This run uses the IHP SG13G2 PDK with a modified .lib file. The gates' delay, capacitance and power values were changed, so the results differ from those of the original IHP SG13G2. The other PDK files (.lef, .gds, wire RC) are unchanged.

### src/rtl/snd_bus_ctrl.sv
// Sound-side bus controller.
// Arbitrates the single port of the 64 KB sound RAM between the Z80, the main
// CPU sound window and the ROM download loader. It requests the bus from the
// Z80 with BUSRQ_n/BUSAK_n and holds the Z80/YM2151 in reset while the RAM is
// borrowed, releasing them a fixed number of cycles after the handover ends.

module snd_bus_ctrl #(
    parameter int AW          = 16,
    parameter int RST_CYCLES  = 64,
    parameter int ACK_TIMEOUT = 1023
) (
    input  logic          CLK_32M,
    input  logic          RESET_n,

    // Main CPU side
    input  logic          BRQ,
    input  logic          SDBEN,
    input  logic          MRD,
    input  logic          MWR,
    input  logic [AW-1:0] A,
    input  logic [7:0]    DIN,

    // ROM download loader
    input  logic          ld_req,
    input  logic          ld_wr,
    input  logic [AW-1:0] ld_addr,
    input  logic [7:0]    ld_data,

    // Z80 side
    input  logic [AW-1:0] z80_addr,
    input  logic [7:0]    z80_dout,
    input  logic          z80_mreq_n,
    input  logic          z80_wr_n,
    input  logic          z80_busak_n,
    output logic          z80_busrq_n,
    output logic          snd_rst,

    // Shared RAM port
    output logic [AW-1:0] ram_addr,
    output logic [7:0]    ram_data,
    output logic          ram_we,
    output logic          cpu_dout_valid,
    output logic [1:0]    owner
);

    // ------------------------------------------------------------------
    // Encodings
    // ------------------------------------------------------------------
    localparam logic [2:0] ST_RST  = 3'd0;
    localparam logic [2:0] ST_RUN  = 3'd1;
    localparam logic [2:0] ST_REQ  = 3'd2;
    localparam logic [2:0] ST_CPU  = 3'd3;
    localparam logic [2:0] ST_LOAD = 3'd4;
    localparam logic [2:0] ST_REL  = 3'd5;

    localparam logic [1:0] OWN_Z80  = 2'd0;
    localparam logic [1:0] OWN_CPU  = 2'd1;
    localparam logic [1:0] OWN_LOAD = 2'd2;
    localparam logic [1:0] OWN_HAND = 2'd3;

    // One shared down-counter serves both the reset pulse and the
    // acknowledge timeout, so it is sized for the longer of the two.
    localparam int CNT_MAX = (RST_CYCLES > ACK_TIMEOUT) ? RST_CYCLES : ACK_TIMEOUT;
    localparam int CNT_W   = (CNT_MAX < 2) ? 1 : $clog2(CNT_MAX + 1);

    localparam logic [CNT_W-1:0] RST_LOAD = CNT_W'(RST_CYCLES - 1);
    localparam logic [CNT_W-1:0] ACK_LOAD = CNT_W'(ACK_TIMEOUT - 1);
    localparam logic [CNT_W-1:0] CNT_ONE  = CNT_W'(1);

    // ------------------------------------------------------------------
    // State
    // ------------------------------------------------------------------
    logic [2:0]       state_q, state_d;
    logic [CNT_W-1:0] cnt_q, cnt_d;

    logic [AW-1:0]    ram_addr_q, ram_addr_d;
    logic [7:0]       ram_data_q, ram_data_d;
    logic             ram_we_q, ram_we_d;

    // Read strobe pipeline: stage 1 aligns with the registered address,
    // stage 2 aligns with the RAM's registered q.
    logic             rd_pend_q, rd_pend_d;
    logic             rd_valid_q;

    logic             any_req;
    logic             cnt_zero;
    logic             ack_seen;

    assign any_req  = BRQ | ld_req;
    assign cnt_zero = (cnt_q == '0);
    assign ack_seen = ~z80_busak_n;

    // Next-state and counter control for the ownership sequence.
    // NOTE: every signal assigned in a combinational block gets a default at
    // the top; otherwise a path that skips the assignment infers a latch.
    always_comb begin
        state_d = state_q;
        cnt_d   = cnt_q;

        case (state_q)
            ST_RST: begin
                if (cnt_zero) begin
                    state_d = ST_RUN;
                end else begin
                    cnt_d = cnt_q - CNT_ONE;
                end
            end

            ST_RUN: begin
                if (any_req) begin
                    state_d = ST_REQ;
                    cnt_d   = ACK_LOAD;
                end
            end

            ST_REQ: begin
                if (!any_req) begin
                    // Requester gave up before the grant; the Z80 is still
                    // restarted because it may have been stopped mid-access.
                    state_d = ST_REL;
                    cnt_d   = RST_LOAD;
                end else if (ack_seen || cnt_zero) begin
                    // Loader wins if both are pending at the grant.
                    state_d = ld_req ? ST_LOAD : ST_CPU;
                end else begin
                    cnt_d = cnt_q - CNT_ONE;
                end
            end

            ST_CPU: begin
                if (ld_req) begin
                    state_d = ST_LOAD;
                end else if (!BRQ) begin
                    state_d = ST_REL;
                    cnt_d   = RST_LOAD;
                end
            end

            ST_LOAD: begin
                if (!ld_req) begin
                    if (BRQ) begin
                        state_d = ST_CPU;
                    end else begin
                        state_d = ST_REL;
                        cnt_d   = RST_LOAD;
                    end
                end
            end

            ST_REL: begin
                if (any_req) begin
                    // Abandon the restart and take the bus again.
                    state_d = ST_REQ;
                    cnt_d   = ACK_LOAD;
                end else if (cnt_zero) begin
                    state_d = ST_RUN;
                end else begin
                    cnt_d = cnt_q - CNT_ONE;
                end
            end

            default: begin
                state_d = ST_RST;
                cnt_d   = RST_LOAD;
            end
        endcase
    end

    // RAM port mux: only the current owner's strobe reaches the write enable.
    always_comb begin
        ram_addr_d = ram_addr_q;
        ram_data_d = ram_data_q;
        ram_we_d   = 1'b0;

        case (state_q)
            ST_RST: begin
                ram_addr_d = '0;
                ram_data_d = '0;
            end

            ST_RUN: begin
                ram_addr_d = z80_addr;
                ram_data_d = z80_dout;
                ram_we_d   = ~z80_mreq_n & ~z80_wr_n;
            end

            ST_CPU: begin
                ram_addr_d = A;
                ram_data_d = DIN;
                ram_we_d   = MWR & SDBEN;
            end

            ST_LOAD: begin
                ram_addr_d = ld_addr;
                ram_data_d = ld_data;
                ram_we_d   = ld_wr;
            end

            default: begin
                // REQ / REL: nobody owns the port, hold address and data.
                ram_we_d = 1'b0;
            end
        endcase
    end

    // A CPU read only counts while the CPU actually owns the port.
    always_comb begin
        rd_pend_d = MRD & SDBEN & (state_q == ST_CPU);
    end

    // Registered state, counter and RAM port with synchronous reset.
    // NOTE: sequential state uses non-blocking assignments so every register
    // samples the pre-edge values regardless of statement order.
    always_ff @(posedge CLK_32M) begin
        if (!RESET_n) begin
            state_q    <= ST_RST;
            cnt_q      <= RST_LOAD;
            ram_addr_q <= '0;
            ram_data_q <= '0;
            ram_we_q   <= 1'b0;
            rd_pend_q  <= 1'b0;
            rd_valid_q <= 1'b0;
        end else begin
            state_q    <= state_d;
            cnt_q      <= cnt_d;
            ram_addr_q <= ram_addr_d;
            ram_data_q <= ram_data_d;
            ram_we_q   <= ram_we_d;
            rd_pend_q  <= rd_pend_d;
            rd_valid_q <= rd_pend_q;
        end
    end

    // Handshake and ownership decode; these follow the state register so
    // they change on the same edge as the state.
    always_comb begin
        owner       = OWN_HAND;
        z80_busrq_n = 1'b1;
        snd_rst     = 1'b1;

        case (state_q)
            ST_RST: begin
                owner       = OWN_HAND;
                z80_busrq_n = 1'b1;
                snd_rst     = 1'b1;
            end

            ST_RUN: begin
                owner       = OWN_Z80;
                z80_busrq_n = 1'b1;
                snd_rst     = 1'b0;
            end

            ST_REQ: begin
                // Z80 keeps running until it acknowledges or is forced off.
                owner       = OWN_HAND;
                z80_busrq_n = 1'b0;
                snd_rst     = 1'b0;
            end

            ST_CPU: begin
                owner       = OWN_CPU;
                z80_busrq_n = 1'b0;
                snd_rst     = 1'b1;
            end

            ST_LOAD: begin
                owner       = OWN_LOAD;
                z80_busrq_n = 1'b0;
                snd_rst     = 1'b1;
            end

            ST_REL: begin
                owner       = OWN_HAND;
                z80_busrq_n = 1'b1;
                snd_rst     = 1'b1;
            end

            default: begin
                owner       = OWN_HAND;
                z80_busrq_n = 1'b1;
                snd_rst     = 1'b1;
            end
        endcase
    end

    assign ram_addr       = ram_addr_q;
    assign ram_data       = ram_data_q;
    assign ram_we         = ram_we_q;
    assign cpu_dout_valid = rd_valid_q;

endmodule

### config.mk
export PLATFORM = ihp-sg13g2
export DESIGN_NAME = snd_bus_ctrl
export DESIGN_NICKNAME = d
export VERILOG_FILES = /design/src/rtl/snd_bus_ctrl.sv
export SDC_FILE = /design/constraint.sdc
export NUM_CORES = 1
export LEC_CHECK = 0
export ABC_CLOCK_PERIOD_IN_PS = 1200
export BUFFER_PORTS_ARGS = -buffer_cell sg13g2_buf_1
export CELL_PAD_IN_SITES_DETAIL_PLACEMENT = 1
export CELL_PAD_IN_SITES_GLOBAL_PLACEMENT = 1
export CORE_MARGIN = 20
export CORE_UTILIZATION = 25
export DETAILED_ROUTE_END_ITERATION = 16
export HOLD_SLACK_MARGIN = 0.08
export LIB_FILES = /design/modified/sg13g2_stdcell_typ_1p20V_25C.lib
export PLACE_DENSITY_LB_ADDON = 0.1
export SLEW_MARGIN = 20
export SYNTH_ARGS = -nofsm -noshare
export SYNTH_HDL_FRONTEND = slang
export SYNTH_SLANG_ARGS = --single-unit
### constraint.sdc
create_clock -name CLK_32M -period 1.2 [get_ports CLK_32M]
set_clock_uncertainty 0.15 [all_clocks]
set_input_delay 0.3 -clock CLK_32M [delete_from_list [all_inputs] [get_ports CLK_32M]]
set_output_delay 0.3 -clock CLK_32M [all_outputs]
set_load 0.02 [all_outputs]
### ihp-sg13g2_excerpts/config.mk
# Some lines of ihp-sg13g2/config.mk
# The design's config.mk overrides what is set with ?=.
export DONT_USE_CELLS += \
sg13g2_lgcp_1 \
sg13g2_sighold \
sg13g2_slgcp_1 \
sg13g2_dfrbp_2
export IO_PLACER_V ?= Metal2
export IO_PLACER_H ?= Metal3
export MIN_ROUTING_LAYER    ?= Metal2
export MAX_ROUTING_LAYER    ?= Metal5
### ihp-sg13g2_excerpts/tech.lef
# Some lines of ihp-sg13g2/lef/sg13g2_tech.lef
LAYER Metal1
  TYPE ROUTING ;
  DIRECTION HORIZONTAL ;
  PITCH 0.42 ;
  WIDTH 0.16 ;
END Metal1
LAYER Metal2
  TYPE ROUTING ;
  DIRECTION VERTICAL ;
  PITCH 0.48 ;
  WIDTH 0.20 ;
END Metal2
LAYER Metal3
  TYPE ROUTING ;
  DIRECTION HORIZONTAL ;
  PITCH 0.42 ;
  WIDTH 0.20 ;
END Metal3
LAYER Metal4
  TYPE ROUTING ;
  DIRECTION VERTICAL ;
  PITCH 0.48 ;
  WIDTH 0.20 ;
END Metal4
LAYER Metal5
  TYPE ROUTING ;
  DIRECTION HORIZONTAL ;
  PITCH 0.42 ;
  WIDTH 0.20 ;
END Metal5
# Some lines of ihp-sg13g2/lef/sg13g2_stdcell.lef
SITE CoreSite
  CLASS CORE ;
  SIZE 0.48 BY 3.78 ;
END CoreSite
### ihp-sg13g2_excerpts/setRC.tcl
# Some lines of ihp-sg13g2/setRC.tcl
# Resistance in kohm and capacitance in pF, per um of wire. Final timing uses extracted values instead.
set_layer_rc -layer Metal2 -resistance 2.53519E-03 -capacitance 1.69121E-04
set_layer_rc -layer Metal3 -resistance 1.54329E-03 -capacitance 1.82832E-04
set_layer_rc -layer Metal4 -resistance 6.31424E-04 -capacitance 1.66454E-04
set_layer_rc -layer Metal5 -resistance 6.84051E-04 -capacitance 8.57431E-05
set_wire_rc -signal -resistance 2.07259E-03 -capacitance 1.73072E-04
set_wire_rc -clock -resistance 2.48603E-03 -capacitance 1.44812E-04
### ihp-sg13g2_excerpts/modified/cells.lib
/* modified .lib (not the original values) */
/* Excerpt of the modified library that the flow read. It holds, for a selection of cell families,
   the type with the most total area after synthesis of run 1. It also covers part of the worst
   setup path after layout of run 1. Delay tables are given for some arcs of that path, cut to the
   rows and columns near its slews and loads. Where several tables fit an arc's edges, the slowest
   sets its delay; tables that set no delay on this path are left out. Further tables are examples,
   with their first few index points only. Everything else is left out. */
/* /design/modified/sg13g2_stdcell_typ_1p20V_25C.lib (modified) */
library (sg13g2_stdcell_typ_1p20V_25C) {
  delay_model : table_lookup;
  capacitive_load_unit (1,pf);
  leakage_power_unit : "1pW";
  time_unit : "1ns";
  voltage_unit : "1V";
  input_threshold_pct_fall : 50;
  input_threshold_pct_rise : 50;
  nom_voltage : 1.2;
  output_threshold_pct_fall : 50;
  output_threshold_pct_rise : 50;
  slew_lower_threshold_pct_fall : 20;
  slew_lower_threshold_pct_rise : 20;
  slew_upper_threshold_pct_fall : 80;
  slew_upper_threshold_pct_rise : 80;
  power_lut_template (POWER_7x7ds1) {
    variable_1 : input_transition_time;
    variable_2 : total_output_net_capacitance;
  }
  lu_table_template (TIMING_DELAY_7x7ds1) {
    variable_1 : input_net_transition;
    variable_2 : total_output_net_capacitance;
  }
  power_lut_template (passive_POWER_7x1ds1) {
    variable_1 : input_transition_time;
  }
  cell (sg13g2_a21oi_1) {
    area : 9.072;
    cell_leakage_power : 67.5414;
    pin (Y) {
      direction : "output";
      function : "!((A1*A2)+B1)";
      internal_power () {
        related_pin : "B1";
        rise_power (POWER_7x7ds1) {
          index_1 ("0.0186, 0.0966, 0.174");
          index_2 ("0.001, 0.0234, 0.039");
          values ( \
            "0.00132287, 0.00158681, 0.00156246", \
            "0.0012878, 0.00144001, 0.00146834", \
            "0.00137864, 0.00139485, 0.00142995" \
          );
        }
      }
    }
    pin (A1) {
      direction : "input";
      capacitance : 0.0037674;
    }
    pin (A2) {
      direction : "input";
      capacitance : 0.00381186;
    }
    pin (B1) {
      direction : "input";
      capacitance : 0.00359786;
    }
  }
  cell (sg13g2_a221oi_1) {
    area : 14.5152;
    pin (Y) {
      direction : "output";
      function : "!((A1*A2)+(B1*B2)+C1)";
      timing () {
        related_pin : "C1";
        timing_sense : negative_unate;
        timing_type : combinational;
        when : "(!A1 * !A2 * B1 * !B2)";
        cell_fall (TIMING_DELAY_7x7ds1) {
          index_1 ("0.0186, 0.0966");
          index_2 ("0.001, 0.0234, 0.039");
          values ( \
            "0.0229012, 0.0697598, 0.101307", \
            "0.045724, 0.11215, 0.146224" \
          );
        }
      }
    }
    pin (A1) {
      direction : "input";
      capacitance : 0.00370819;
    }
    pin (A2) {
      direction : "input";
      capacitance : 0.00375309;
    }
    pin (B1) {
      direction : "input";
      capacitance : 0.00365566;
    }
    pin (B2) {
      direction : "input";
      capacitance : 0.00377574;
    }
    pin (C1) {
      direction : "input";
      capacitance : 0.00356988;
    }
  }
  cell (sg13g2_and2_1) {
    area : 9.072;
    cell_leakage_power : 99.0792;
    pin (X) {
      direction : "output";
      function : "(A*B)";
    }
    pin (A) {
      direction : "input";
      capacitance : 0.00277139;
    }
    pin (B) {
      direction : "input";
      capacitance : 0.00276437;
    }
  }
  cell (sg13g2_and3_1) {
    area : 12.7008;
    pin (X) {
      direction : "output";
      function : "(A*B*C)";
      timing () {
        related_pin : "C";
        timing_sense : positive_unate;
        timing_type : combinational;
        cell_rise (TIMING_DELAY_7x7ds1) {
          index_1 ("0.0966, 0.174");
          index_2 ("0.001, 0.0234");
          values ( \
            "0.1584, 0.249613", \
            "0.183335, 0.276298" \
          );
        }
      }
    }
    pin (A) {
      direction : "input";
      capacitance : 0.00276393;
    }
    pin (B) {
      direction : "input";
      capacitance : 0.00274071;
    }
    pin (C) {
      direction : "input";
      capacitance : 0.0027495;
    }
  }
  cell (sg13g2_buf_1) {
    area : 7.2576;
    cell_leakage_power : 65.087;
    pin (X) {
      direction : "output";
      function : "A";
    }
    pin (A) {
      direction : "input";
      capacitance : 0.00255763;
    }
  }
  cell (sg13g2_buf_2) {
    area : 9.072;
    pin (X) {
      direction : "output";
      function : "A";
      timing () {
        related_pin : "A";
        timing_sense : positive_unate;
        timing_type : combinational;
        cell_fall (TIMING_DELAY_7x7ds1) {
          index_1 ("0.0186, 0.0966");
          index_2 ("0.001, 0.0468");
          values ( \
            "0.0598267, 0.120117", \
            "0.0953821, 0.156946" \
          );
        }
      }
    }
    pin (A) {
      direction : "input";
      capacitance : 0.00295976;
    }
  }
  cell (sg13g2_dfrbpq_1) {
    area : 48.9888;
    cell_leakage_power : 321.625;
    pin (Q) {
      direction : "output";
      function : "IQ";
    }
    pin (CLK) {
      direction : "input";
      capacitance : 0.00384986;
      internal_power () {
        rise_power (passive_POWER_7x1ds1) {
          index_1 ("0.0186, 0.0966");
          values ( \
            "0.00773276, 0.00746235" \
          );
        }
      }
    }
    pin (D) {
      direction : "input";
      capacitance : 0.00197327;
    }
    pin (RESET_B) {
      direction : "input";
      capacitance : 0.00707046;
    }
    ff (IQ,IQN) {
      clear : "RESET_B'";
      clocked_on : "CLK";
      next_state : "D";
    }
  }
  cell (sg13g2_dfrbpq_2) {
    area : 50.8032;
    pin (Q) {
      direction : "output";
      function : "IQ";
      timing () {
        related_pin : "CLK";
        timing_sense : non_unate;
        timing_type : rising_edge;
        cell_fall (TIMING_DELAY_7x7ds1) {
          index_1 ("0.0186, 0.0966");
          index_2 ("0.001, 0.0468");
          values ( \
            "0.131769, 0.181044", \
            "0.161455, 0.210672" \
          );
        }
      }
    }
    pin (CLK) {
      direction : "input";
      capacitance : 0.00386289;
    }
    pin (D) {
      direction : "input";
      capacitance : 0.00197836;
    }
    pin (RESET_B) {
      direction : "input";
      capacitance : 0.0071317;
    }
    ff (IQ,IQN) {
      clear : "RESET_B'";
      clocked_on : "CLK";
      next_state : "D";
    }
  }
  cell (sg13g2_inv_1) {
    area : 5.4432;
    cell_leakage_power : 49.1425;
    pin (Y) {
      direction : "output";
      function : "!(A)";
      timing () {
        related_pin : "A";
        timing_sense : negative_unate;
        timing_type : combinational;
        cell_rise (TIMING_DELAY_7x7ds1) {
          index_1 ("0.0186, 0.0966");
          index_2 ("0.001, 0.0234");
          values ( \
            "0.0178913, 0.0738603", \
            "0.0346551, 0.11082" \
          );
        }
      }
    }
    pin (A) {
      direction : "input";
      capacitance : 0.00387106;
    }
  }
  cell (sg13g2_nand2b_1) {
    area : 9.072;
    pin (Y) {
      direction : "output";
      function : "!(!A_N*B)";
      timing () {
        related_pin : "A_N";
        timing_sense : positive_unate;
        timing_type : combinational;
        cell_fall (TIMING_DELAY_7x7ds1) {
          index_1 ("0.0186, 0.0966, 0.174");
          index_2 ("0.001, 0.0234, 0.039");
          values ( \
            "0.0419757, 0.10632, 0.149253", \
            "0.0635549, 0.128296, 0.171332", \
            "0.0769428, 0.141883, 0.184921" \
          );
        }
      }
    }
    pin (A_N) {
      direction : "input";
      capacitance : 0.00257851;
    }
    pin (B) {
      direction : "input";
      capacitance : 0.00347918;
    }
  }
  cell (sg13g2_nand3_1) {
    area : 9.072;
    cell_leakage_power : 54.0546;
    pin (Y) {
      direction : "output";
      function : "!(A*B*C)";
    }
    pin (A) {
      direction : "input";
      capacitance : 0.00331174;
    }
    pin (B) {
      direction : "input";
      capacitance : 0.00346091;
    }
    pin (C) {
      direction : "input";
      capacitance : 0.00342605;
    }
  }
  cell (sg13g2_nor2_1) {
    area : 7.2576;
    cell_leakage_power : 71.3142;
    pin (Y) {
      direction : "output";
      function : "!(A+B)";
    }
    pin (A) {
      direction : "input";
      capacitance : 0.00288865;
    }
    pin (B) {
      direction : "input";
      capacitance : 0.00277311;
    }
  }
  cell (sg13g2_nor3_1) {
    area : 9.072;
    pin (Y) {
      direction : "output";
      function : "!(A+B+C)";
      timing () {
        related_pin : "B";
        timing_sense : negative_unate;
        timing_type : combinational;
        cell_rise (TIMING_DELAY_7x7ds1) {
          index_1 ("0.0186, 0.0966");
          index_2 ("0.001, 0.0234");
          values ( \
            "0.0442239, 0.167502", \
            "0.0598194, 0.185314" \
          );
        }
      }
    }
    pin (A) {
      direction : "input";
      capacitance : 0.00286043;
    }
    pin (B) {
      direction : "input";
      capacitance : 0.00287115;
    }
    pin (C) {
      direction : "input";
      capacitance : 0.00275382;
    }
  }
  cell (sg13g2_o21ai_1) {
    area : 9.072;
    cell_leakage_power : 93.7136;
    pin (Y) {
      direction : "output";
      function : "!((A1+A2)*B1)";
      timing () {
        related_pin : "A1";
        timing_sense : negative_unate;
        timing_type : combinational;
        cell_rise (TIMING_DELAY_7x7ds1) {
          index_1 ("0.0186, 0.0966, 0.174");
          index_2 ("0.001, 0.0234");
          values ( \
            "0.0521364, 0.174429", \
            "0.0743717, 0.199705", \
            "0.0888295, 0.221337" \
          );
        }
      }
      internal_power () {
        related_pin : "B1";
        rise_power (POWER_7x7ds1) {
          index_1 ("0.0186, 0.0966, 0.174");
          index_2 ("0.001, 0.0234, 0.039");
          values ( \
            "0.00177792, 0.00231708, 0.00230907", \
            "0.00161691, 0.00206929, 0.0021102", \
            "0.00177258, 0.00191743, 0.00206058" \
          );
        }
      }
    }
    pin (A1) {
      direction : "input";
      capacitance : 0.00387728;
    }
    pin (A2) {
      direction : "input";
      capacitance : 0.00384169;
    }
    pin (B1) {
      direction : "input";
      capacitance : 0.00369107;
    }
  }
  cell (sg13g2_or2_1) {
    area : 9.072;
    cell_leakage_power : 58.5964;
    pin (X) {
      direction : "output";
      function : "(A+B)";
      timing () {
        related_pin : "A";
        timing_sense : positive_unate;
        timing_type : combinational;
        cell_fall (TIMING_DELAY_7x7ds1) {
          index_1 ("0.0186, 0.0966, 0.174");
          index_2 ("0.001, 0.0234, 0.039");
          values ( \
            "0.0714008, 0.12118, 0.148921", \
            "0.0940078, 0.14442, 0.172186", \
            "0.109798, 0.161506, 0.189485" \
          );
        }
      }
    }
    pin (A) {
      direction : "input";
      capacitance : 0.00264156;
    }
    pin (B) {
      direction : "input";
      capacitance : 0.00245792;
    }
  }
  cell (sg13g2_tiehi) {
    area : 7.2576;
    cell_leakage_power : 31.3557;
    pin (L_HI) {
      direction : "output";
      function : "1";
    }
  }
  cell (sg13g2_xnor2_1) {
    area : 14.5152;
    cell_leakage_power : 151.918;
    pin (Y) {
      direction : "output";
      function : "!(A^B)";
      timing () {
        related_pin : "A";
        timing_sense : non_unate;
        timing_type : combinational;
        cell_rise (TIMING_DELAY_7x7ds1) {
          index_1 ("0.0186, 0.0966");
          index_2 ("0.001, 0.0234");
          values ( \
            "0.055484, 0.190143", \
            "0.0835766, 0.222955" \
          );
        }
      }
    }
    pin (A) {
      direction : "input";
      capacitance : 0.00685858;
    }
    pin (B) {
      direction : "input";
      capacitance : 0.00620774;
    }
  }
}
(results with the modified .lib)
# After elaboration in Yosys (flattened, before gate mapping)

Cells that the tools add are included.

Register bits: 40
Input bits: 83
Output and inout bits: 30

$add $sub $neg: 1
Equality and inequality tests: 12
Mux-type cells: 25
Bitwise operators: 8
Reduce and logical (&&, ||, !) cells: 9

Operators by type and width:

| kind                                                | number |
|---|---|
| 2-to-1 mux 10 bit                                   | 7 |
| one-hot mux 16 bit (4 select lines)                 | 1 |
| one-hot mux 10 bit (5 select lines)                 | 1 |
| one-hot mux 8 bit (4 select lines)                  | 1 |
| 2-to-1 mux 3 bit                                    | 10 |
| one-hot mux 3 bit (6 select lines)                  | 1 |
| logical NOT 10 bit                                  | 1 |
| subtractor 10 x 1 -> 10 bit (second input constant) | 1 |
| inequality test 3 bit (second input constant)       | 3 |
| inequality test 2 bit (second input constant)       | 4 |
| AND reduction 4 bit                                 | 2 |
| == test 3 x 2 -> 1 bit (second input constant)      | 2 |
| == test 3 bit (second input constant)               | 2 |
| one-hot mux 2 bit (3 select lines)                  | 1 |
| AND 1 bit                                           | 4 |
| nonzero test 4 bit                                  | 1 |
| OR reduction 2 bit                                  | 2 |
| == test 3 x 1 -> 1 bit (second input constant)      | 1 |
| logical NOT 3 bit                                   | 1 |
| inverter 1 bit                                      | 3 |
| one-hot mux 1 bit (3 select lines)                  | 1 |
| OR reduction 3 bit                                  | 1 |
| 2-to-1 mux 1 bit                                    | 2 |
| logical OR 1 bit                                    | 1 |
| OR 1 bit                                            | 1 |

# Logic depth before layout (Yosys ltp)

Gate-level depths: netlist of run 1.

Depth in word-level cells: 5
Mapped depth: 9
Depth with buffers taken out: 6

# Least setup slack after synthesis of run 1

Ideal clock, no wire load.

Kind: input port to flip-flop
From: input ld_req
To: register cnt_q[0]
Library setup time: 0.102 ns
Data arrival time: 1.039 ns
Required time: 0.948 ns
Setup slack: -0.090 ns
Stages: 7
Path buffers: 1
Cells stage by stage: nor2_1 xnor2_1 a21oi_1 and2_1 buf_4 and3_1 a22oi_1

Cells in the longest elaborated chain, start to end: 3

Ends and longest elaborated chain:

| element                                                                    | RTL line | RTL |
|---|---|---|
| from (decl)                                                                | 24       | `input logic ld_req,` |
| OR 1 bit                                                                   | 89       | `assign any_req = BRQ \| ld_req;` |
| 2-to-1 mux 10 bit (tied with other cells)                                  | 117      | `if (!any_req) begin` |
| one-hot mux 10 bit (5 select lines) or AND reduction 4 bit (tied branches) | n/a      |  |
| to (signal assigned)                                                       | 225      | `cnt_q <= cnt_d;` |
| to (decl)                                                                  | 74       | `logic [CNT_W-1:0] cnt_q, cnt_d;` |

Several ways; a longest one is shown, not always the timed one.
A chain may end at the register's enable or synchronous reset.

# Final worst setup path of run 1

From: register state_q[2]
To: register state_q[1]

Cells in the longest elaborated chain, start to end: 3

Ends and longest elaborated chain:

| element                                                                         | RTL line | RTL |
|---|---|---|
| from (decl)                                                                     | 73       | `logic [2:0] state_q, state_d;` |
| from (signal assigned)                                                          | 224      | `state_q <= state_d;` |
| == test 3 x 2 -> 1 bit (tied with other cells)                                  | 100      | `case (state_q)` |
| inequality test 3 bit (no source line) or inequality test 2 bit (tied branches) | n/a      |  |
| AND reduction 4 bit (no source line)                                            | n/a      |  |

Several ways; a longest one is shown, not always the timed one.

# Cells and area after synthesis of run 1, for the excerpt's cell types

Instances and area:

| cell                          | number | area of all instances (um^2) |
|---|---|---|
| dfrbpq_1                      | 40     | 1959.6 |
| o21ai_1                       | 48     | 435.5 |
| a21oi_1                       | 42     | 381.0 |
| nor2_1                        | 48     | 348.4 |
| nor3_1                        | 32     | 290.3 |
| or2_1                         | 25     | 226.8 |
| buf_1                         | 22     | 159.7 |
| nand3_1                       | 10     | 90.7 |
| and2_1                        | 8      | 72.6 |
| a221oi_1                      | 4      | 58.1 |
| nand2b_1                      | 5      | 45.4 |
| inv_1                         | 8      | 43.5 |
| and3_1                        | 3      | 38.1 |
| xnor2_1                       | 2      | 29.0 |
| buf_2                         | 3      | 27.2 |
| tiehi                         | 1      | 7.3 |
| types not in the excerpt (12) | 57     | 647.6 |
| all cells                     | 358    | 4860.6 |

# Cell delays on the worst setup path of the routed design of run 1

Extracted parasitics: loads include the wires, and delays are computed at the effective capacitance, not at the whole load.

Kind: flip-flop to flip-flop
Clock arrival at the launching flip-flop: 0.1750 ns

Arc by arc:

| cell     | arc      | edge in and out | input wire delay (ns) | slew at the input (ns) | load capacitance (pF) | cell delay (ns) |
|---|---|---|---|---|---|---|
| dfrbpq_2 | CLK to Q | rise to fall    | 0.0000                | 0.0278                 | 0.0446                | 0.1811 |
| or2_1    | A to X   | fall to fall    | 0.0011                | 0.0643                 | 0.0253                | 0.1381 |
| nor3_1   | B to Y   | fall to rise    | 0.0001                | 0.0698                 | 0.0120                | 0.1157 |
| and3_1   | C to X   | rise to rise    | 0.0001                | 0.1133                 | 0.0079                | 0.1920 |
| a221oi_1 | C1 to Y  | rise to fall    | 0.0001                | 0.0598                 | 0.0077                | 0.0521 |
| buf_2    | A to X   | fall to fall    | 0.0001                | 0.0923                 | 0.0130                | 0.1096 |
| nand2b_1 | A_N to Y | fall to fall    | 0.0001                | 0.0334                 | 0.0047                | 0.0566 |
| a21oi_1  | A2 to Y  | fall to rise    | 0.0000                | 0.0280                 | 0.0030                | 0.0636 |

Data arrival time: 1.0855 ns
Required time: 1.1264 ns
Setup slack: 0.0408 ns

(results with the modified .lib)
==> results.md, run 1 <==
Status:
- The run finished with clean final reports.

Layout:
- For this run, the post-layout net count is 660.
- Cells fill 36.3% of the core in the end.
- The ratio of cells with drive above 1 in the final layout is 9.74%.
- The non-filler instance count after layout is 575.
- The antenna diode count is 0.
- The most common cell after layout, fill and taps aside is sg13g2_buf_1.
- In the layout the commonest cells are sg13g2_buf_1, sg13g2_o21ai_1, sg13g2_nor2_1.
- The area added between synthesis and finish is 41.6%.

Power and ir drop:
- Sequential cells burn 40.7% of the power.
- The design draws 3.95 mW.
- The worst-case IR drop observed on VDD is 3430 uV.
- The internal power of the cells is 2.38 mW.
- The clock share of power is 19.8%.
- For this design the ratio of total power to cell area is 574 nW/um2.
- In this run switching power makes up 39.8% of total power.
- Combinational logic burns 39.4% of the power.
- For this design the static power due to leakage is 402 nW.
- The power spent charging and discharging nets is 1.57 mW.

Critical path:
- The critical path is of the reg -> reg type.
- The endpoint of the worst-slack reg-to-reg timing path is state_q[1]$_SDFFE_PN0P_.
- The largest fanout on the critical path is 7.
- The worst endpoint data arrival time is 1.09 ns.
- STA classifies the critical path endpoint as a flop.
- The reg2reg setup slack is 0.04 ns.
- The worst setup path is launched from a flop.
- The worst reg-to-reg path cell count is 7.
- The startpoint identified for the worst register-to-register timing path is state_q[2]$_SDFFE_PN0P_.
- For the worst setup path, the data required time is 1.13 ns.

Hold path:
- The path with the worst hold slack has its endpoint at cpu_dout_valid$_SDFF_PN0_.
- The cell depth of the worst min-delay path is 1.
- The worst hold path belongs to the class reg -> reg.
- The startpoint identified for the worst hold timing path is rd_pend_q$_SDFF_PN0_.

STA:
- The headroom to the max-slew limit is 92.2%.
- For the finished layout, the period the worst path requires is 1.16 ns.
- The highest achievable clock rate is 863 MHz.
- The worst hold slack is 0.0862 ns.
- Setup repair after global routing could not meet its margin everywhere.
- The number of max-fanout violations in the final report came to 0.
- Setup violations remaining at the end of the flow were counted as 0.
- The number of hold violations in the final report came to 0.
- The fraction of the cycle the final worst path needs is 96.6%.
- For the pin with the worst max-slew slack, the measured transition is 0.194 ns.
- For the final routed database, the setup TNS stands at 0 ns.
- The final max-slew violation count is 0.

Logic synthesis:
- Synthesis handed over a netlist of 358 instances.
- Summing the sequential cell areas from Yosys gives 40.3% of the chip area.
- The multiplexer share of the synthesized area is 0%.
- The synthesized netlist devotes 0.597% of its cell area to XOR and XNOR gates.
- By area, the combinational part of the netlist is dominated by simple AND/OR/NAND/NOR gates.
- The simple-gate portion of the synthesized area is 27.8%.
- The post-synthesis area per instance is 13.6 um2.
- The summed instance area of the synthesized netlist is 4860 um2.
- The post-synthesis sequential element count is 40.
- The synthesized netlist devotes 25.9% of its cell area to compound gates.
- For this run, the number of Yosys warnings is 1.
- For this run, the leading register cell type out of synthesis is sg13g2_dfrbpq_1.
- The number of distinct library cells after synthesis is 28.

Routing:
- The Metal3 routed wirelength is 6790 um.
- The overall via count from detail_route is 3081.
- The mean routed wirelength per cell is 26.4 um.
- After detailed routing, the Metal4 layer carries 199 um of wire.
- The total iterations of the first detailed-routing run is 4.
- The number of DRC markers in iteration 0 is 94.
- Once detail routing completed, the nets flagged for antenna violations numbered 0.
- Wires add up to 15200 um.
- The post-detailed-route via-to-cell ratio is 5.36.
- The remaining design rule violation count is 0.
- The post-route Metal2 wirelength is 8180 um.

Die:
- Across the placement rows, the number of tap cells is 0.
- Once the floorplan was initialized, standard cells occupied 25.7% of the core.
- The floorplan step set the die height to 179 um.
- The number of core rows is 36.
- Measured along the x axis, the die boundary spans 179 um.
- 113 I/O pins were placed.
- After floorplanning, the core was sized to cover 18900 um2.
- The overall die area is 32200 um2.

GRT:
- The number of global-route vias before repair was 3484.
- Entering global routing, the biggest net connects 9 pins.
- The global-route wire length before repair is 23500 um.
- The initial antenna violation count is 0.
- The overall fraction of global-route tracks in use is 6.58%.
- Global routing finished with a remaining overflow of 0.

Clocking:
- The TritonCTS clock tree is built.
- The clock network latency to the later pin of the worst-skew pair is 0.18 ns.
- The TritonCTS sink count is 40.
- The number of levels the H-tree was split into is 3.
- The clock root buffer is sg13g2_buf_8.
- The total clock buffers created by CTS is 9.
- The clock slew at the register clock pins of the worst setup and hold paths is 0.03 ns.
- In this run the deepest clock path goes through 2 buffers.

Job:
- The number of max-cap violations is 0.

Place:
- Buffers placed on the I/O ports in this run total 112.
- The weighted congestion at the end of routability-driven global placement is 0.572.
- Counting tap cells, the placed design contains a total of 558 instances.
- The HPWL after detailed placement is 12700 um.
[flip-flops by register name (all words and copies together), names as in the netlist]
signal,cells
ram_we,1
state_q,3
cpu_dout_valid,1
ram_data,8
cnt_q,10
ram_addr,16
rd_pend_q,1
[layer usage]
layer / vias to the layer above / share of wire (%) / track usage, %
Metal4: 0 / 1.3 / 0
Metal1: 1685 / - / -
Metal3: 26 / 45 / 10.6
Metal2: 1370 / 54 / 16.4
Metal5: - / 0 / 0
[what timing repair did]
action	in CTS	in global routing
endpoints found under the setup margin	5	21
cloned	0	0
setup buffers	0	8
pin swaps	0	11
hold buffers	1	0
gates resized for setup	8	17
hold endpoints to repair	1	0
[power by group through the flow]
stage / clock, mW / combinational [mW] / sequential [mW]
6_report: 0.784 / 1.56 / 1.61
5_1_grt: 0.877 / 1.76 / 1.64
4_1_cts: 0.828 / 1.51 / 1.61
3_5_place_dp: 0 / 1.49 / 1.62
3_3_place_gp: 0 / 1.47 / 1.61
2_1_floorplan: 0 / 0.880 / 1.66
[worst max-delay path: stages (launching register included)]
cell	delay (ns)
sg13g2_dfrbpq_2	0.18
sg13g2_or2_1	0.14
sg13g2_nor3_1	0.12
sg13g2_and3_1	0.19
sg13g2_a221oi_1	0.05
sg13g2_buf_2	0.11
sg13g2_nand2b_1	0.06
sg13g2_a21oi_1	0.06
[cells in the mapped netlist, types with 2 or more instances]
library cell     instances  share of area [%]
sg13g2_buf_1            22                3.3
sg13g2_nor2_1           48                7.2
sg13g2_a21oi_1          42                7.8
sg13g2_o21ai_1          48                9.0
sg13g2_a22oi_1           5                1.1
sg13g2_a221oi_1          4                1.2
sg13g2_xnor2_1           2               0.60
sg13g2_nand4_1           3               0.67
sg13g2_nor3_2            2               0.67
sg13g2_nand2_1           8                1.2
sg13g2_buf_2             3               0.56
sg13g2_nor2b_1           6                1.1
sg13g2_and3_1            3               0.78
sg13g2_or3_1             2               0.52
sg13g2_dfrbpq_1         40                 40
sg13g2_inv_1             8               0.90
sg13g2_or2_1            25                4.7
sg13g2_nand3_1          10                1.9
sg13g2_and2_1            8                1.5
sg13g2_nand2b_1          5               0.93
sg13g2_a21o_1           26                6.8
sg13g2_nor3_1           32                6.0
[worst max-delay path by stage]
stage                         endpoint                     from
2_1_floorplan    cnt_q[0]$_SDFFE_PN1P_                   ld_req
3_3_place_gp   state_q[1]$_SDFFE_PN0P_                      BRQ
3_5_place_dp     cnt_q[7]$_SDFFE_PN0P_                   ld_req
4_1_cts                    z80_busrq_n  state_q[1]$_SDFFE_PN0P_
5_1_grt          cnt_q[7]$_SDFFE_PN0P_    cnt_q[0]$_SDFFE_PN1P_
6_report       state_q[1]$_SDFFE_PN0P_  state_q[2]$_SDFFE_PN0P_
[stage by stage]
step	cell area [um2]	worst slack [ns]
6_report	6880	0.0408
3_3_place_gp	6470	-0.0547
4_1_cts	6720	-0.00586
3_5_place_dp	6470	-0.0764
2_1_floorplan	5150	-0.0157
5_1_grt	6880	-0.0332
[kinds of logic after synthesis]
family,Yosys count
buf+inv,35
flops,40
other cells,1
xor+xnor,2
simple gates,155
compound gates,125
[cell type report]
cell class / count / area, um2
multi-input cells: 282 / 2670
repair buffers: 195 / 1690
tie cells: 40 / 290
inverters: 9 / 56.2
clock buffers: 9 / 212
flip-flops and latches: 40 / 1970
fillers: 1472 / 12100
(Power assumes the default switching activity.)
==> run 2, diff against run 1 <==
--- a/config.mk
+++ b/config.mk
@@ -5,11 +5,11 @@
 export SDC_FILE = /design/constraint.sdc
 export NUM_CORES = 1
 export LEC_CHECK = 0
+export ABC_AREA = 1
 export ABC_CLOCK_PERIOD_IN_PS = 1200
 export BUFFER_PORTS_ARGS = -buffer_cell sg13g2_buf_1
 export CELL_PAD_IN_SITES_DETAIL_PLACEMENT = 1
 export CELL_PAD_IN_SITES_GLOBAL_PLACEMENT = 1
-export CORE_MARGIN = 20
 export CORE_UTILIZATION = 25
 export DETAILED_ROUTE_END_ITERATION = 16
 export HOLD_SLACK_MARGIN = 0.08
(results with the modified .lib)
==> run 2 against run 1 <==
Effect of this change: final cell count is 7.3% lower; clock power is 28% lower; power is 22% higher; sequential share of layout area is 3.1 points higher; maximum frequency is 0.39% lower; sequential cell count stayed put; setup slack worse by 0.0045 ns; largest cell class unchanged.
==> results.md, run 2 <==
Layout:
- The flip-flop count of the largest register, all copies and words added was 16 (unchanged).
- The filler cell count is 1320 (-10%).
- The final net count is 618 (-6.4%).
- The antenna diode count is 0 (unchanged).
- The top cell types in the final layout, fill and taps aside, are sg13g2_buf_1, sg13g2_nand2_1, sg13g2_a21oi_1.
- The most common cell after layout, fill and taps aside is sg13g2_buf_1.
- The area growth from synthesis to layout is 40.4%.
- The ratio of cells with drive above 1 in the final layout was 12.4% (+2.6 points).
- The final standard cell utilization of the core is 36.5% (+0.17 points).

STA:
- The fraction of the cycle the final worst path needs was 97.0% (+0.38 points).
- The number of hold violations in the final report came to 0 (unchanged).
- Setup repair after global routing could not meet its margin everywhere.
- The final max-slew violation count is 0 (unchanged).
- The clock period minus worst slack is 1.16 ns (+0.00454 ns).
- The final-layout setup total negative slack came to 0 ns (unchanged).
- The setup violation total in the final timing report is 0 (unchanged).
- The transition time at the pin with the least slew margin is 0.185 ns (-0.00894 ns).
- The worst path setup slack after routing is 0.0363 ns (-0.00454 ns).
- The worst hold slack is 0.0986 ns (+0.0124 ns).
- The number of max-fanout violations in the final report is 0 (unchanged).
- The highest achievable clock rate came to 859 MHz (-0.39%).
- The headroom to the max-slew limit is 92.6% (+0.36 points).

Logic synthesis:
- The post-synthesis sequential element count is 40 (unchanged).
- By count the netlist is led by sg13g2_nand2_1, sg13g2_a21oi_1, sg13g2_nor2_1, sg13g2_dfrbpq_1, sg13g2_inv_1.
- The total number of yosys warnings is 1 (unchanged).
- The most used flip-flop cell after synthesis is sg13g2_dfrbpq_1.
- The sequential share of the synthesized area is 44.3% (+4.0 points).
- The share of the synthesized area in the top cell type came to 44.3% (+4.0 points).
- Yosys attributes the largest share of cell area to sg13g2_dfrbpq_1, sg13g2_nand2_1, sg13g2_a21oi_1.
- The synthesized instance count came to 326 (-8.9%).
- The post-synthesis area per instance came to 13.6 um2 (about the same).
- sg13g2_dfrbpq_1 takes more of the synthesized area than any other cell.
- The number of distinct library cells after synthesis was 24 (-14%).
- The summed instance area of the synthesized netlist was 4430 um2 (-9.0%).
- The cell with the most instances after synthesis is sg13g2_nand2_1.

Clocking:
- The clock slew at the register clock pins of the worst setup and hold paths was 0.05 ns (+0.02 ns).
- The clock network latency to the later pin of the worst-skew pair came to 0.24 ns (+0.06 ns).
- In this run the clock root is driven by a sg13g2_buf_4.
- The total clock buffers created by CTS is 9 (unchanged).
- The maximum number of buffers from clock root to sink came to 2 (unchanged).
- The TritonCTS sink count came to 40 (unchanged).
- The number of levels the H-tree was split into is 3 (unchanged).
- The TritonCTS clock tree is built.

Place:
- The port buffer count came to 112 (unchanged).
- The half-perimeter wire length after detailed placement came to 10700 um (-16%).
- The weighted congestion at the end of routability-driven global placement is 0.559 (-2.3%).
- The pre-CTS worst setup slack was 0.0325 ns (+0.109 ns).

Power and ir drop:
- The static power due to leakage is 358 nW (-11%).
- The cell area power density is 779 nW/um2 (+36%).
- The sum of internal, switching and leakage power is 4.84 mW (+22%).
- The maximum vdd ir drop is 6620 uV (+93%).

Routing:
- The total iterations of the first detailed-routing run was 4 (unchanged).
- The number of DRC markers in iteration 0 is 94 (unchanged).
- The mean routed wirelength per cell is 24.2 um (-8.1%).
- The overall via count from detail_route is 2678 (-13%).
- The post-route Metal2 wirelength is 7040 um (-14%).
- The remaining design rule violation count came to 0 (unchanged).
- The number of nets with antenna violations after routing is 0 (unchanged).
- The Metal3 routed wirelength was 5770 um (-15%).
- The routed length on Metal4 is 107 um (-46%).
- The post-detailed-route via-to-cell ratio is 5.02 (-6.2%).
- The final wirelength is 12900 um (-15%).

Critical path:
- The nature of the critical path startpoint is a flop.
- The data required time of the critical path was 0.75 ns (-0.38 ns).
- The critical path is of the reg -> out type.
- The largest fanout on the critical path is 4 (-3).
- The cell with the largest stage delay on the worst path is sg13g2_dfrbpq_2.
- The reg2reg setup slack is 0.05 ns (about the same).
- The worst setup path is captured at a primary output.
- The largest stage delay on the critical path came to 0.18 ns (about the same).
- Walking the worst path, the cells encountered are inv_4 > nand2_2 > buf_2 > nor2b_2 > buf_8.
- The worst endpoint data arrival time came to 0.71 ns (-0.38 ns).

Die:
- The overall die width was 168 um (-6.4%).
- The height of the chip is 168 um (-6.4%).
- The overall die area is 28200 um2 (-12%).
- The I/O pin count is 113 (unchanged).
- The initial cell density of the core was 26.0% (+0.33 points).
- The number of core rows is 34 (-5.6%).
- The floorplan core area was 17000 um2 (-10%).
- The well-tap cell count was 0 (unchanged).

GRT:
- The number of global-route vias before repair is 2987 (-14%).
- The total overflow reported by the global router came to 0 (unchanged).
- The overall fraction of global-route tracks in use is 6.28% (-0.31 points).
- The initial antenna violation count is 0 (unchanged).
- The global-route wire length before repair is 19800 um (-16%).
- The pin count of the biggest net entering global routing is 9 (unchanged).

Status:
- The run finished with clean final reports.

Job:
- The number of max-cap violations came to 0 (unchanged).

Hold path:
- The classification of the worst-slack hold path is reg -> reg.
-- run 2: changes by cell type in the layout (fill, tap and decap cells not counted), moves of 13 or more --
cell            previous run  this run
sg13g2_a21o_1             26         0
sg13g2_buf_1             162       148
sg13g2_buf_8              19         6
sg13g2_inv_1               7        22
sg13g2_nand2_1             7        54
sg13g2_nor3_1             32         7
sg13g2_o21ai_1            48        20
sg13g2_or2_1              25         0
-- run 2: final cells by class --
| type | instances | area [um2] | share of cell area [%] |
|---|---|---|---|
| repair buffers | 174 | 1440 | 23.2 |
| clock buffers | 9 | 131 | 2.10 |
| tie cells | 40 | 290 | 4.67 |
| multi-input cells | 243 | 2220 | 35.7 |
| flip-flops and latches | 40 | 1970 | 31.7 |
| inverters | 27 | 160 | 2.57 |
-- run 2: final timing paths --
| kind | start | endpoint | depth (start not counted) |
|---|---|---|---|
| worst max-delay path | state_q[2]$_SDFFE_PN0P_ | z80_busrq_n | 5 |
| worst min register to register | ram_addr[2]$_SDFFE_PN0P_ | ram_addr[2]$_SDFFE_PN0P_ | 2 |
| worst max register to register | cnt_q[0]$_SDFFE_PN1P_ | cnt_q[0]$_SDFFE_PN1P_ | 11 |
| worst min-delay path | ram_addr[2]$_SDFFE_PN0P_ | ram_addr[2]$_SDFFE_PN0P_ | 2 |
-- run 2: worst max-delay path, delay by kind of cell, from the launching register on --
family	cells	cell delay, ns
buf+inv	3	0.20
simple gates	2	0.10
flops	1	0.18
-- run 2: repair_timing --
action,in CTS,in global routing
hold buffers,4,1
setup endpoints to repair,3,16
hold endpoints to repair,3,1
pin swaps,1,7
gates resized for setup,13,16
gates cloned,0,0
setup buffers,5,13
-- run 2: power by group --
| group | switching, mW | internal [mW] |
|---|---|---|
| combinational | 1.81 | 0.843 |
| clock | 0.387 | 0.174 |
| sequential | 0.100 | 1.52 |
-- run 2: cell families after synthesis --
group / after synthesis / synth area share [%]
simple gates: 147 / 26.9
other cells: 1 / 0.164
xor+xnor: 6 / 1.97
flops: 40 / 44.3
buf+inv: 42 / 6.44
compound gates: 90 / 20.3
-- run 2: stage by stage --
step	area (um2)	instances
after floorplan	4710	365
after global placement	5780	501
after detailed placement	5780	501
after CTS	6040	519
after global routing	6210	533
final	6210	533
-- run 2: metal layers --
layer   track usage, %  up-vias  part of all wire (%)
Metal1               -     1493                     -
Metal2            15.4     1169                    55
Metal3            10.2       16                    45
Metal4               0        0                  0.83
Metal5               0        -                     0
==> run 3, diff against run 2 <==
--- a/config.mk
+++ b/config.mk
@@ -10,11 +10,11 @@
 export BUFFER_PORTS_ARGS = -buffer_cell sg13g2_buf_1
 export CELL_PAD_IN_SITES_DETAIL_PLACEMENT = 1
 export CELL_PAD_IN_SITES_GLOBAL_PLACEMENT = 1
-export CORE_UTILIZATION = 25
+export CORE_UTILIZATION = 33
 export DETAILED_ROUTE_END_ITERATION = 16
 export HOLD_SLACK_MARGIN = 0.08
 export LIB_FILES = /design/modified/sg13g2_stdcell_typ_1p20V_25C.lib
-export PLACE_DENSITY_LB_ADDON = 0.1
+export PLACE_DENSITY_LB_ADDON = 0.12
 export SLEW_MARGIN = 20
 export SYNTH_ARGS = -nofsm -noshare
 export SYNTH_HDL_FRONTEND = slang
(results with the modified .lib)
==> run 3 against run 2 <==
Effect of this change: setup slack worse by 0.0071 ns; clock power is 2% lower; die area decreased by 19%; critical path depth down 1; cell area decreased by 1.5%; first-iteration DRC count is 12% higher; register-to-register slack gained 0.02 ns.
==> results.md, run 3 (synthesis gave the netlist of run 2 again) <==
Status:
- The run finished with clean final reports.

Power and ir drop:
- The static power due to leakage is 227 nW (-37%).
- The maximum vdd ir drop is 20600 uV (+210%).
- The share of total power in sequential cells came to 34.1% (+0.6 points).
- The switching portion of total power was 47.9% (+0.35 points).
- The combinational fraction of design power was 54.4% (-0.5 points).
- The internal power of the cells came to 2.48 mW (-2.3%).
- The clock share of power came to 11.5% (about the same).
- The cell area power density was 778 nW/um2 (about the same).
- The power spent charging and discharging nets is 2.28 mW (-0.88%).

Critical path:
- The class of the most critical setup path is reg -> out.
- The largest individual stage delay along the critical path comes from the cell sg13g2_dfrbpq_2.
- The largest fanout on the critical path is 4 (unchanged).
- Traced cell by cell, the critical path runs through buf_2 > nor2_2 > o21ai_1 > buf_2.
- The reg2reg setup slack was 0.07 ns (+0.02 ns).
- The largest stage delay on the critical path is 0.18 ns (about the same).
- The worst endpoint data arrival time is 0.72 ns (about the same).
- The worst setup path is captured at a primary output.
- The worst reg-to-reg path cell count is 10 (-1).
- The most numerous cell on the critical path is sg13g2_buf_2.
- The startpoint of the worst register-to-register path is cnt_q[0]$_SDFFE_PN1P_.
- STA classifies the critical path startpoint as a flop.
- In this run the critical register-to-register path is captured at cnt_q[1]$_SDFFE_PN1P_.
- The data required time of the critical path is 0.75 ns (about the same).

Die:
- The initial cell density of the core is 33.9% (+7.9 points).
- The overall die width is 151 um (-10%).
- The number of core rows is 30 (-12%).
- The overall die area is 22700 um2 (-19%).
- The height of the chip came to 151 um (-10%).
- The floorplan core area is 13100 um2 (-23%).
- The I/O pin count was 113 (unchanged).
- The well-tap cell count is 0 (unchanged).

STA:
- The worst path setup slack after routing is 0.0292 ns (-0.00708 ns).
- The number of max-fanout violations in the final report is 0 (unchanged).
- The final max-slew violation count is 0 (unchanged).
- The transition time at the pin with the least slew margin was 0.198 ns (+0.0124 ns).
- The highest achievable clock rate is 854 MHz (-0.60%).
- Setup repair after global routing could not meet its margin everywhere.
- The number of hold violations in the final report is 0 (unchanged).
- The clock period minus worst slack is 1.17 ns (+0.00708 ns).
- The fraction of the cycle the final worst path needs came to 97.6% (+0.59 points).
- The headroom to the max-slew limit is 92.1% (-0.49 points).
- The setup violation total in the final timing report was 0 (unchanged).

Clocking:
- The TritonCTS clock tree is built.
- The TritonCTS sink count is 40 (unchanged).
- The total clock buffers created by CTS is 9 (unchanged).
- The clock network latency to the later pin of the worst-skew pair is 0.23 ns (about the same).
- The maximum number of buffers from clock root to sink came to 2 (unchanged).
- The clock slew at the register clock pins of the worst setup and hold paths is 0.05 ns (about the same).
- The number of levels the H-tree was split into is 3 (unchanged).
- The clock root buffer is sg13g2_buf_4.

Layout:
- The area taken by multi-input logic gates is 2230 um2 (+0.41%).
- The flip-flop and latch area came to 1970 um2 (unchanged).
- The non-filler instance count after layout is 528 (-0.94%).
- Relative to the synthesized area, the layout overhead comes to 38.3%.
- The ratio of cells with drive above 1 in the final layout was 12.9% (+0.50 points).
- The flip-flop count of the largest register, all copies and words added came to 16 (unchanged).
- In the layout the commonest cells are sg13g2_buf_1, sg13g2_nand2_1, sg13g2_a21oi_1.
- The most common cell after layout, fill and taps aside is sg13g2_buf_1.
- The antenna diode count came to 0 (unchanged).
- The filler cell count is 1004 (-24%).
- The final net count is 613 (-0.81%).

Routing:
- The routed length on Metal4 is 131 um (+22%).
- The mean routed wirelength per cell is 23.2 um (-4.4%).
- The post-detailed-route via-to-cell ratio is 5.01 (-0.26%).
- The overall via count from detail_route is 2646 (-1.2%).
- The final wirelength is 12200 um (-5.3%).
- The number of nets with antenna violations after routing was 0 (unchanged).
- The number of DRC markers in iteration 0 is 105 (+12%).
- The Metal3 routed wirelength is 5180 um (-10%).
- The post-route Metal2 wirelength is 6930 um (-1.6%).
- The remaining design rule violation count is 0 (unchanged).
- The top routing layer in use is Metal4.
- The total iterations of the first detailed-routing run was 4 (unchanged).

Place:
- The half-perimeter wire length after detailed placement came to 10100 um (-5.7%).
- The weighted congestion at the end of routability-driven global placement is 0.547 (-2.1%).
- The pre-CTS worst setup slack is -0.00784 ns (-0.0403 ns).
- The port buffer count came to 112 (unchanged).
- The cell count after placement is 502 (+0.20%).

Hold path:
- The beginning of the worst hold path is MRD.
- The cell depth of the worst min-delay path is 2 (unchanged).
- In this run the worst hold path is classified as in -> reg.
- The worst hold endpoint is rd_pend_q$_SDFF_PN0_.

GRT:
- The total overflow reported by the global router came to 0 (unchanged).
- The number of global-route vias before repair came to 2970 (-0.57%).
- The overall fraction of global-route tracks in use is 7.48% (+1.2 points).
- The initial antenna violation count was 0 (unchanged).
- The pin count of the biggest net entering global routing was 9 (unchanged).
- The global-route wire length before repair came to 18900 um (-4.5%).

Job:
- The number of max-cap violations was 0 (unchanged).
[run 3: cell types whose count changed in the layout (fill, tap and decap cells not counted), moves of 2 or more]
cell	before	now
sg13g2_buf_2	13	15
sg13g2_buf_8	6	3
sg13g2_dlygate4sd3_1	5	2
sg13g2_nand2_1	54	52
sg13g2_nand2_2	12	14
[run 3: power groups by stage]
| stage | Clock, mW | Combinational (mW) | Sequential, mW |
|---|---|---|---|
| floorplan | 0 | 1.59 | 1.67 |
| global placement | 0 | 2.35 | 1.63 |
| detailed placement | 0 | 2.40 | 1.63 |
| CTS | 0.576 | 2.46 | 1.62 |
| global route | 0.631 | 2.96 | 1.64 |
| finish | 0.549 | 2.59 | 1.62 |
[run 3: cell type report]
class	count	area share [%]
multi-input cells	243	36.4
repair buffers	169	21.8
inverters	27	2.70
clock buffers	9	2.13
flip-flops and latches	40	32.2
tie cells	40	4.74
[run 3: how the worst max path moves through the flow]
stage / startpoint / to
6_report: state_q[2]$_SDFFE_PN0P_ / owner[0]
3_5_place_dp: BRQ / cnt_q[1]$_SDFFE_PN1P_
4_1_cts: state_q[1]$_SDFFE_PN0P_ / owner[0]
2_1_floorplan: state_q[1]$_SDFFE_PN0P_ / owner[0]
3_3_place_gp: BRQ / cnt_q[1]$_SDFFE_PN1P_
5_1_grt: cnt_q[0]$_SDFFE_PN1P_ / cnt_q[1]$_SDFFE_PN1P_
[run 3: metal layers]
metal | global-route usage, % | vias up
Metal4 | 0 | 0
Metal3 | 11.5 | 18
Metal2 | 19.3 | 1144
Metal1 | - | 1484
Metal5 | 0 | -
[run 3: what timing repair did]
action                                  in CTS  in global routing
setup buffers                                6                 10
hold buffers                                 2                  0
hold endpoints to repair                     2                  0
resized for setup                           12                 23
pin swaps                                    2                  7
endpoints found under the setup margin       4                 21
[run 3: stage by stage]
step / util (%) / area [um2] / setup TNS (ns) / hold slack [ns] / total power [mW]
6_report: 46.8 / 6120 / 0 / 0.0908 / 4.76
4_1_cts: 45.7 / 5970 / 0 / 0.0820 / 4.65
2_1_floorplan: - / 4710 / 0 / 0.0324 / 3.26
3_5_place_dp: 44.0 / 5750 / -0.0238 / 0.0370 / 4.03
5_1_grt: 46.8 / 6120 / -0.296 / 0.0834 / 5.22
3_3_place_gp: 44.0 / 5750 / 0 / 0.0358 / 3.97
[run 3: critical path, delay by kind of cell (launching register included)]
family | cells | cell delay (ns)
compound gates | 1 | 0.08
simple gates | 1 | 0.03
buf+inv | 2 | 0.20
flops | 1 | 0.18
